File: src/rtl/mux_8x1_rr_sched.sv
// Round-robin burst scheduler sharing one mux_8x1 datapath among eight requesters.
// Define MUX_8X1_SCHED_LOCK_EN to add lock_i, which holds a grant past MAX_BEATS.

module mux_8x1 (
   input  logic [7:0] array_i,
   input  logic [2:0] sel_i,
   output logic       out_o
);
   assign out_o = array_i[sel_i];
endmodule

module mux_8x1_rr_sched #(
   parameter int unsigned MAX_BEATS = 4
) (
   input  logic       clk_i,
   input  logic       rst_ni,
   input  logic [7:0] req_i,
   input  logic [7:0] data_i,
   input  logic       ready_i,
`ifdef MUX_8X1_SCHED_LOCK_EN
   input  logic       lock_i,
`endif
   output logic [2:0] sel_o,
   output logic [7:0] gnt_o,
   output logic       valid_o,
   output logic       data_o
);
   localparam int unsigned   CW   = $clog2(MAX_BEATS + 1);
   localparam logic [CW-1:0] LAST = CW'(MAX_BEATS - 1);

   typedef enum logic {IDLE, GRANT} state_t;

   state_t        r_state;
   logic [2:0]    r_sel;
   logic [2:0]    r_ptr;
   logic [7:0]    r_gnt;
   logic [CW-1:0] r_cnt;

   logic       w_mux, w_valid, w_beat, w_last, w_lock;
   logic       w_rel_a, w_rel_b, w_arb, w_found;
   logic [2:0] w_win, w_idx;

   mux_8x1 u_mux (
      .array_i (data_i),
      .sel_i   (r_sel),
      .out_o   (w_mux)
   );

`ifdef MUX_8X1_SCHED_LOCK_EN
   assign w_lock = lock_i;
`else
   assign w_lock = 1'b0;
`endif

   assign w_valid = (r_state == GRANT) & req_i[r_sel];
   assign w_beat  = w_valid & ready_i;
   assign w_last  = (r_cnt == LAST);
   assign w_rel_a = w_beat & w_last & ~w_lock;
   // A dropped request releases without a beat, so nothing is lost.
   assign w_rel_b = (r_state == GRANT) & ~req_i[r_sel];
   assign w_arb   = (r_state == IDLE) | w_rel_a | w_rel_b;

   // First set request scanning upward from r_ptr with wrap-around.
   always_comb begin
      w_found = 1'b0;
      w_win   = r_ptr;
      w_idx   = r_ptr;
      for (int i = 0; i < 8; i++) begin
         w_idx = r_ptr + 3'(i);
         if (!w_found && req_i[w_idx]) begin
            w_found = 1'b1;
            w_win   = w_idx;
         end
      end
   end

   always_ff @(posedge clk_i or negedge rst_ni) begin
      if (!rst_ni) begin
         r_state <= IDLE;
         r_sel   <= 3'd0;
         r_ptr   <= 3'd0;
         r_gnt   <= 8'd0;
         r_cnt   <= '0;
      end else if (w_arb) begin
         if (w_found) begin
            r_state <= GRANT;
            r_sel   <= w_win;
            r_gnt   <= 8'b1 << w_win;
            r_ptr   <= w_win + 3'd1;
            r_cnt   <= '0;
         end else begin
            r_state <= IDLE;
            r_gnt   <= 8'd0;
         end
      end else if (w_beat && !(w_last && w_lock)) begin
         r_cnt <= r_cnt + 1'b1;
      end
   end

   assign sel_o   = r_sel;
   assign gnt_o   = r_gnt;
   assign valid_o = w_valid;
   assign data_o  = w_mux & w_valid;
endmodule

File: config.mk
export PLATFORM = ihp-sg13g2
export DESIGN_NAME = mux_8x1_rr_sched
export DESIGN_NICKNAME = d
export VERILOG_FILES = /design/src/rtl/mux_8x1_rr_sched.sv
export SDC_FILE = /design/constraint.sdc
export NUM_CORES = 1
export LEC_CHECK = 0
export BUFFER_PORTS_ARGS = -buffer_cell sg13g2_buf_4
export CAP_MARGIN = 20
export CORE_AREA = 20 20 124 127
export CTS_CLUSTER_DIAMETER = 200
export DETAILED_ROUTE_END_ITERATION = 12
export DIE_AREA = 0 0 144 147
export MAX_ROUTING_LAYER = Metal4
export PLACE_DENSITY = 0.55
export SETUP_SLACK_MARGIN = 0.2
export SLEW_MARGIN = 20
export SYNTH_ARGS = -nofsm -noshare
export SYNTH_HDL_FRONTEND = slang
export SYNTH_SLANG_ARGS = --single-unit
File: constraint.sdc
create_clock -name clk_i -period 1.7 [get_ports clk_i]
set_input_delay 0.17 -clock clk_i [delete_from_list [all_inputs] [get_ports clk_i]]
set_output_delay 0.17 -clock clk_i [all_outputs]
set_load 0.02 [all_outputs]
=== Word level (Yosys, flattened, before mapping) ===
Cells that the tools add are included.

* Shift operators: 1
* Add/sub/neg operators: 9
* Order comparisons: 9
* Reduce and logical (&&, ||, !) cells: 17
* Eq/ne operators: 2
* Multiplexer cells: 40
* Bitwise logic cells: 9

{| class="wikitable"
|+ Operators with widths
! kind !! number
|-
| 3-bit by 4-bit less-than comparator with 1-bit output (second input constant) || 9
|-
| 1-bit binary-select mux with 3-bit select || 10
|-
| 3-bit 2-to-1 mux || 10
|-
| 1-bit 2-to-1 mux || 19
|-
| 3-bit adder (second input constant) || 4
|-
| 3-bit by 1-bit adder with 3-bit output (second input constant) || 3
|-
| 8-bit 2-to-1 mux || 1
|-
| 1-bit by 3-bit << shifter with 8-bit output (first input constant) || 1
|-
| 1-bit logical AND || 7
|-
| 1-bit logical NOT || 7
|-
| 3-bit by 2-bit adder with 3-bit output (second input constant) || 2
|-
| 1-bit bitwise AND || 5
|-
| 2-bit AND reduction || 2
|-
| 3-bit by 2-bit == test with 1-bit output (second input constant) || 1
|-
| 2-bit by 1-bit != test with 1-bit output (second input constant) || 1
|-
| 1-bit inverter || 2
|-
| 1-bit OR || 2
|-
| 2-bit nonzero test || 1
|}

* Flip-flop bits (word level): 18
* Word-level logic and storage cells: 92
* Input port bits: 19

=== Logic depth before layout (Yosys ltp) ===
Gate-level depths: netlist (run 1).

* Depth after elaboration: 26
* Mapped depth: 12
* Depth with buffers taken out: 9

=== By module ===
From an unflattened synthesis (run 1), not the netlist that was laid out.

* Cell total of the unflattened synthesis: 239
* Area, all modules: 3650.4 um^2

{| class="wikitable"
|+ By module, submodules not included
! module !! cells each !! area an instance (um^2) !! times used
|-
| mux_8x1_rr_sched || 236 || 3556.0 || 1
|-
| mux_8x1 || 3 || 94.3 || 1
|}

=== Least setup slack after synthesis (run 1) ===
Ideal clock, no wire load.

* Kind: reg-to-reg
* Start point: register r_ptr[0]
* End point: register r_ptr[2]
* Cell stages (with the launch flop): 11
* Slack: 45 ps
* Required time: 1577 ps
* Buffers on the path: 1
* Setup time: 123 ps
* Period minus slack after synthesis: 1655 ps
* Data arrival time: 1532 ps
* Cells stage by stage: dfrbpq_1 > buf_16 > mux2_2 > nor4_1 > a21oi_1 > a221oi_1 > and2_1 > nor2_2 > xnor2_1 > and4_1 > nor4_2

* Longest elaborated chain between the ends: 25

{| class="wikitable"
|+ RTL lines
! element !! RTL line !! source
|-
| start: declaration || 35 || <nowiki>logic [2:0] r_ptr;</nowiki>
|-
| start signal: assignment || 89 || <nowiki>r_ptr <= w_win + 3'd1;</nowiki>
|-
| parallel branches: the longest is 25 deep, another holds 3-bit by 1-bit adder with 3-bit output || -- ||
|}

Several ways; the timed one is not identified. The select of a mux whose other input is x is not followed.
A chain may end at the register's enable or synchronous reset.

=== Worst setup path in the final report (run 1) ===
* Start point: register r_ptr[0]
* End point: register r_gnt[2], in the netlist gnt_o[2]

* Longest elaborated chain between the ends: 26

{| class="wikitable"
|+ RTL lines
! element !! RTL line !! source
|-
| parallel branches: the longest is 25 deep, another holds 3-bit by 1-bit adder with 3-bit output || -- ||
|-
| 8-bit 2-to-1 mux * || 85 || <nowiki>if (w_found) begin</nowiki>
|-
| end signal: assignment || 88 || <nowiki>r_gnt <= 8'b1 << w_win;</nowiki>
|-
| end: declaration || 36 || <nowiki>logic [7:0] r_gnt;</nowiki>
|}

Every way passes the cells marked *. The select of a mux whose other input is x is not followed.

==> impl_metrics.tcl, run 1 <==
set metrics [dict create \
    die-height_um 147 \
    worstPathMaxFanout 7 \
    holdPathStages 3 \
    synth_mux_area_frac 0.197 \
    placement.io_buffers 31 \
    synth.area.top_cells "sg13g2_dfrbpq_1 23%, sg13g2_mux4_1 13%, sg13g2_o21ai_1 7.4%" \
    start_util 0.368 \
    antenna_left 0 \
    synth_top_area_share 0.226 \
    final_common_cell "sg13g2_buf_1" \
    synth-xor-area-share 0.0186 \
    num_vias 2455 \
    design_area_um2 5390 \
    dp_hpwl_um 7770 \
    yosys_most_used_dff "sg13g2_dfrbpq_1" \
    min-delay-start "ready_i" \
    detail_route.first_pass.iterations 4 \
    worst_slew_pin_tran_ns 0.234 \
    comb_power_share 0.763 \
    synthSimpleGateAreaFrac 0.272 \
    die_x_um 144 \
    crit_arrival_ns 1.90 \
    first_global_vias 2549 \
    io_pins 32 \
    finish.net_count 436 \
    grt_setup_unrepaired "yes" \
    worstRegToRegCells 11 \
    pwr-share-seq 0.191 \
    clock_tree.buffer_depth 2 \
    post-route-worst-setup-slack_ns -0.150 \
    area_of_the_die_um2 21200 \
    std_cell_rows 27 \
    clock.fmax_mhz 541 \
    holdPathEnd "r_cnt[0]" \
    hold_class "in -> reg" \
    timing.max_cap.violations 0 \
    power.leakage_nw 354 \
    worst_ir_drop_vdd_mv 9.00 \
    netSwitchingFraction 0.403 \
    setup.worst_path.start_class "flop" \
    finalWorstPathRequiredPeriod_ns 1.85 \
    synth.net_count 297 \
    clockRootBuffer "sg13g2_buf_4" \
    finClkSkew_ns 0.00428 \
    p_switching_w 0.00190 \
    drv_fanout 0 \
    result_of_the_run "finished with violations" \
    netlist.top_cell.by_area "sg13g2_dfrbpq_1" \
    setup_viol 14 \
    grt_start_max_net_pins 9 \
    kind_of_critical_path "reg -> reg" \
    cts-buffers-inserted 5 \
    compound_gate_portion_of_the_synthesized_area 0.182 \
    overall_power_consumption_w 0.00472 \
    clock_latency_ns 0.18 \
    synth_cells 278 \
    htree_levels 2 \
    r2r_start "r_ptr[0]" \
    r2r_slack_ns -0.15 \
    syn_warnings 1 \
    power_frac_clock 0.046 \
    max_slew_margin 0.907 \
    core_area_um2 10600 \
    synth.avg_cell_area_um2 14.0 \
    detail_route.vias_per_cell 5.87 \
    first_iter_violations 145 \
    count_of_state_elements_after_synthesis 18 \
    area_grow_syn2layout_pct 38.2 \
    number_of_antenna_violations_at_the_first_check_in_global_routing 0 \
    critPathCaptureType "flop" \
    wirelength_um 9750 \
    grtUsageTotal 0.0868 \
    grt_pass1_wl_um 15500 \
    placed_area_um2 4920 \
    postLayoutCoreUtil 0.509 \
    timing.final.max_slew_violations 0 \
    finalSetupTns_ns -1.69 \
    syn-cell-area_um2 3900 \
    crit_required_ns 1.75 \
    synthDistinctLibCells 36 \
    cts_tree "built" \
    intPower_w 0.00282 \
    cts.reportedPaths.clkPinSlew_ns 0.04 \
    r2r-end "gnt_o[2]" \
    share_of_final_layout_standard_cells_stronger_than_drive_strength_1 0.239 \
    failed_checks "negative setup slack" \
    yosysSeqAreaShare 0.226 \
    routabilityCongestion 0.601 \
    cts.sink_count 18 \
    grt_remaining_overflow 0 \
    synth_comb_area_leader "simple AND/OR/NAND/NOR gates" \
    well_tap_count 0 \
    timing_hold_violations_final 0 \
    wire_per_inst_um 23.3 \
    finalHoldWorstSlack_ns 0.170 \
    final_cell_mix "90 x sg13g2_buf_1, 39 x sg13g2_buf_4, 32 x sg13g2_o21ai_1, 24 x sg13g2_nand2_1, 20 x sg13g2_buf_2" \
    final_min_period_over_clock_period 1.09 \
    diodes 0 \
    power.density_cell_area_nw_per_um2 876 \
    drc_errors 0 \
]
[metal layers]
layer	routed length (um)	global-route usage
Metal2	5280	0.154
Metal3	4260	0.101
Metal4	212	0
Metal5	0	-
[layout make-up]
type                            instances  area [um^2]
Inverter                               17          111
Sequential cell                        18          885
Clock inverter                          2         10.9
Fill cell                             665         5190
Multi-Input combinational cell        221         2700
Timing Repair Buffer                  154         1600
Clock buffer                            6         79.8
[power by group through the flow]
stage                     Combinational (W)  Clock, W  Sequential [W]
after detailed placement            0.00309         0        0.000903
after global routing                0.00391  0.000242        0.000911
final                               0.00360  0.000218        0.000900
after CTS                           0.00321  0.000225        0.000895
after global placement              0.00308         0        0.000898
after floorplan                     0.00208         0        0.000903
[cell usage after synthesis (7+ instances only)]
cell	instances
sg13g2_a21oi_1	22
sg13g2_a221oi_1	7
sg13g2_buf_2	11
sg13g2_dfrbpq_1	18
sg13g2_inv_1	15
sg13g2_mux2_1	14
sg13g2_mux4_1	13
sg13g2_nand2_1	27
sg13g2_nand2b_1	17
sg13g2_nand3_1	7
sg13g2_nor2_1	23
sg13g2_o21ai_1	32
sg13g2_or2_1	9
[flip-flops by register name, summed over array words and instances (netlist names)]
register  flops
sel_o         3
r_ptr         3
r_cnt         3
gnt_o         8
r_state       1
[cell families after synthesis]
| logic type | after synthesis |
|---|---|
| compound gates | 71 |
| xor+xnor | 5 |
| buf+inv | 39 |
| flops | 18 |
| mux | 28 |
| simple gates | 117 |
[repair_timing]
action	4_1_cts	5_1_grt
endpoints found under the setup margin	16	18
gates resized for setup	12	23
setup buffers	9	15
cloned	0	0
hold buffers	0	0
pin swaps	3	18
[stage by stage]
stage / cells / worst slack (ns)
4_1_cts: 403 / -0.0978
3_3_place_gp: 386 / -0.133
6_report: 418 / -0.150
2_1_floorplan: 278 / 0.0744
5_1_grt: 418 / -0.282
3_5_place_dp: 386 / -0.118
[worst max-delay path, stage by stage, from the launching register on]
cell             delay [ns]
sg13g2_dfrbpq_2        0.23
sg13g2_buf_8           0.10
sg13g2_mux2_2          0.21
sg13g2_or2_1           0.12
sg13g2_mux4_1          0.22
sg13g2_buf_1           0.09
sg13g2_a21oi_2         0.09
sg13g2_a221oi_1        0.12
sg13g2_nor4_2          0.22
sg13g2_and2_1          0.14
sg13g2_nand2_1         0.07
sg13g2_o21ai_1         0.10
[how the worst max path moves through the flow]
stage               end  startpoint  slack (ns)  cells past startpoint
6_report       gnt_o[2]    r_ptr[0]       -0.15                     11
5_1_grt        gnt_o[2]    r_ptr[0]       -0.28                     11
4_1_cts        gnt_o[6]    r_ptr[0]        -0.1                     11
3_5_place_dp   r_ptr[2]    r_ptr[0]       -0.12                     12
3_3_place_gp   r_ptr[2]    r_ptr[0]       -0.13                     12
2_1_floorplan  r_ptr[2]    r_ptr[0]        0.07                     10
Note: power is estimated with default switching activity, not from simulation.
==> run 2, diff against run 1 <==
==> constraint.sdc (replaced) <==
create_clock -name clk_i -period 1.7 [get_ports clk_i]
set_input_delay 0.085 -clock clk_i [delete_from_list [all_inputs] [get_ports clk_i]]
set_output_delay 0.085 -clock clk_i [all_outputs]
set_load 0.02 [all_outputs]
==> impl_metrics.tcl, run 2 (synthesized netlist as in run 1, its figures left out) <==
set metrics [dict create \
    timing.max_cap.violations 0 \
    kind_of_critical_path "reg -> reg" \
    use_metal2 0.164 \
    cts.reportedPaths.clkPinSlew_ns 0.04 \
    num_vias 2496 \
    dp_hpwl_um 7720 \
    final_min_period_over_clock_period 1.07 \
    groute.layer.metal4.usage 0 \
    max_slew_margin 0.903 \
    setup_viol 14 \
    setup.worst_path.start "r_ptr[0]" \
    drc_errors 0 \
    detail_route.vias_per_cell 6.15 \
    grtUsageTotal 0.0870 \
    number_of_flip_flops_in_the_largest_register 8 \
    setup.worst_path.start_class "flop" \
    placed_area_um2 4760 \
    endpoint "r_ptr[2]" \
    timing.final.max_slew_violations 0 \
    cts-buffers-inserted 5 \
    worstRegToRegCells 12 \
    final_cell_mix "80 x sg13g2_buf_1, 41 x sg13g2_buf_4, 32 x sg13g2_o21ai_1, 24 x sg13g2_nand2_1, 22 x sg13g2_buf_2" \
    detail_route.first_pass.iterations 4 \
    failed_checks "negative setup slack" \
    clockRootBuffer "sg13g2_buf_4" \
    first_iter_violations 121 \
    clock.fmax_mhz 549 \
    wirelength_um 9780 \
    area_of_the_die_um2 21200 \
    result_of_the_run "finished with violations" \
    grt_util_metal3 0.0942 \
    finalHoldWorstSlack_ns 0.0841 \
    design_area_um2 5240 \
    first_global_vias 2543 \
    number_of_antenna_violations_at_the_first_check_in_global_routing 0 \
    grt_remaining_overflow 0 \
    die-height_um 147 \
    cts_tree "built" \
    hold_class "in -> reg" \
    clock_latency_ns 0.19 \
    r2r-end "r_ptr[2]" \
    grt_start_max_net_pins 9 \
    well_tap_count 0 \
    clock_tree.buffer_depth 2 \
    worst_slew_pin_tran_ns 0.244 \
    io_pins 32 \
    crit_arrival_ns 1.87 \
    footprint_of_the_multi_input_gates_um2 2730 \
    worst_ir_drop_vdd_mv 6.95 \
    antenna_left 0 \
    power.leakage_nw 360 \
    critPathCaptureType "flop" \
    wire_per_inst_um 24.1 \
    finish.net_count 424 \
    crit_required_ns 1.75 \
    finalWorstPathRequiredPeriod_ns 1.82 \
    fillCellCount 668 \
    r2r_slack_ns -0.12 \
    core_area_um2 10600 \
    htree_levels 2 \
    grt_setup_unrepaired "yes" \
    register_area_um2 885 \
    cts.sink_count 18 \
    drv_fanout 0 \
    finClkSkew_ns 0.00551 \
    area_grow_syn2layout_pct 34.4 \
    r2r_start "r_ptr[0]" \
    gr-max-usage-layer "Metal2" \
    finalSetupTns_ns -1.27 \
    grt_pass1_wl_um 15500 \
    timing_hold_violations_final 0 \
    start_util 0.368 \
    power.density_cell_area_nw_per_um2 861 \
    diodes 0 \
    placement.io_buffers 31 \
    routabilityCongestion 0.594 \
    std_cell_rows 27 \
    share_of_final_layout_standard_cells_stronger_than_drive_strength_1 0.251 \
    worstPathMaxFanout 5 \
    post-route-worst-setup-slack_ns -0.122 \
    die_x_um 144 \
    final_common_cell "sg13g2_buf_1" \
]
run 2: changes by cell type in the layout (fill, tap and decap cells not counted), sizes merged:
| cell | delta |
|---|---|
| buf | -12 |
run 2: where the power goes:
part | internal [W] | total, W | switching, W
Combinational | 0.00173 | 0.00339 | 0.00166
Clock | 0.000118 | 0.000224 | 0.000105
Sequential | 0.000799 | 0.000898 | 0.0000990
run 2: how the worst min path moves through the flow:
stage                     cells past startpoint  endpoint      from  slack [ns]
after CTS                                     3  r_cnt[0]   ready_i        0.08
after floorplan                               0  gnt_o[0]    rst_ni        0.18
final                                         3  r_cnt[0]   ready_i        0.08
after global placement                        2  r_cnt[2]  r_cnt[2]        0.26
after detailed placement                      2  r_cnt[2]  r_cnt[2]        0.26
after global routing                          3  r_cnt[0]   ready_i        0.07
run 2: timing repair:
action / CTS / global route
setup buffers: 13 / 13
resized for setup: 27 / 14
pin swaps: 16 / 21
hold buffers: 0 / 0
setup endpoints to repair: 16 / 18
run 2: cell type report:
cell class                      count  area share
Multi-Input combinational cell    221       0.521
Clock inverter                      2     0.00208
Timing Repair Buffer              142       0.274
Sequential cell                    18       0.169
Clock buffer                        6      0.0152
Inverter                           17      0.0194
run 2: per-layer routing:
layer   up-vias  wire length (um)
Metal1     1275                 -
Metal2     1166              5430
Metal3       55              4090
Metal4        0               263
Metal5        -                 0
run 2: critical path: stages, from the launching register on:
cell	delay, ns
sg13g2_dfrbpq_2	0.22
sg13g2_buf_8	0.10
sg13g2_buf_1	0.08
sg13g2_nand2b_1	0.07
sg13g2_o21ai_1	0.08
sg13g2_or4_1	0.25
sg13g2_a221oi_1	0.22
sg13g2_and2_1	0.16
sg13g2_nor2_2	0.05
sg13g2_xnor2_1	0.16
sg13g2_buf_1	0.11
sg13g2_o21ai_1	0.07
sg13g2_nor4_2	0.11
run 2: metrics by stage:
stage | cells | setup slack, ns | power [W] | util
final | 406 | -0.122 | 0.00451 | 0.495
after global routing | 406 | -0.215 | 0.00484 | 0.495
after CTS | 393 | -0.0972 | 0.00438 | 0.480
after detailed placement | 372 | -0.135 | 0.00390 | 0.449
after global placement | 372 | -0.149 | 0.00391 | 0.449
after floorplan | 278 | 0.0744 | 0.00299 | -
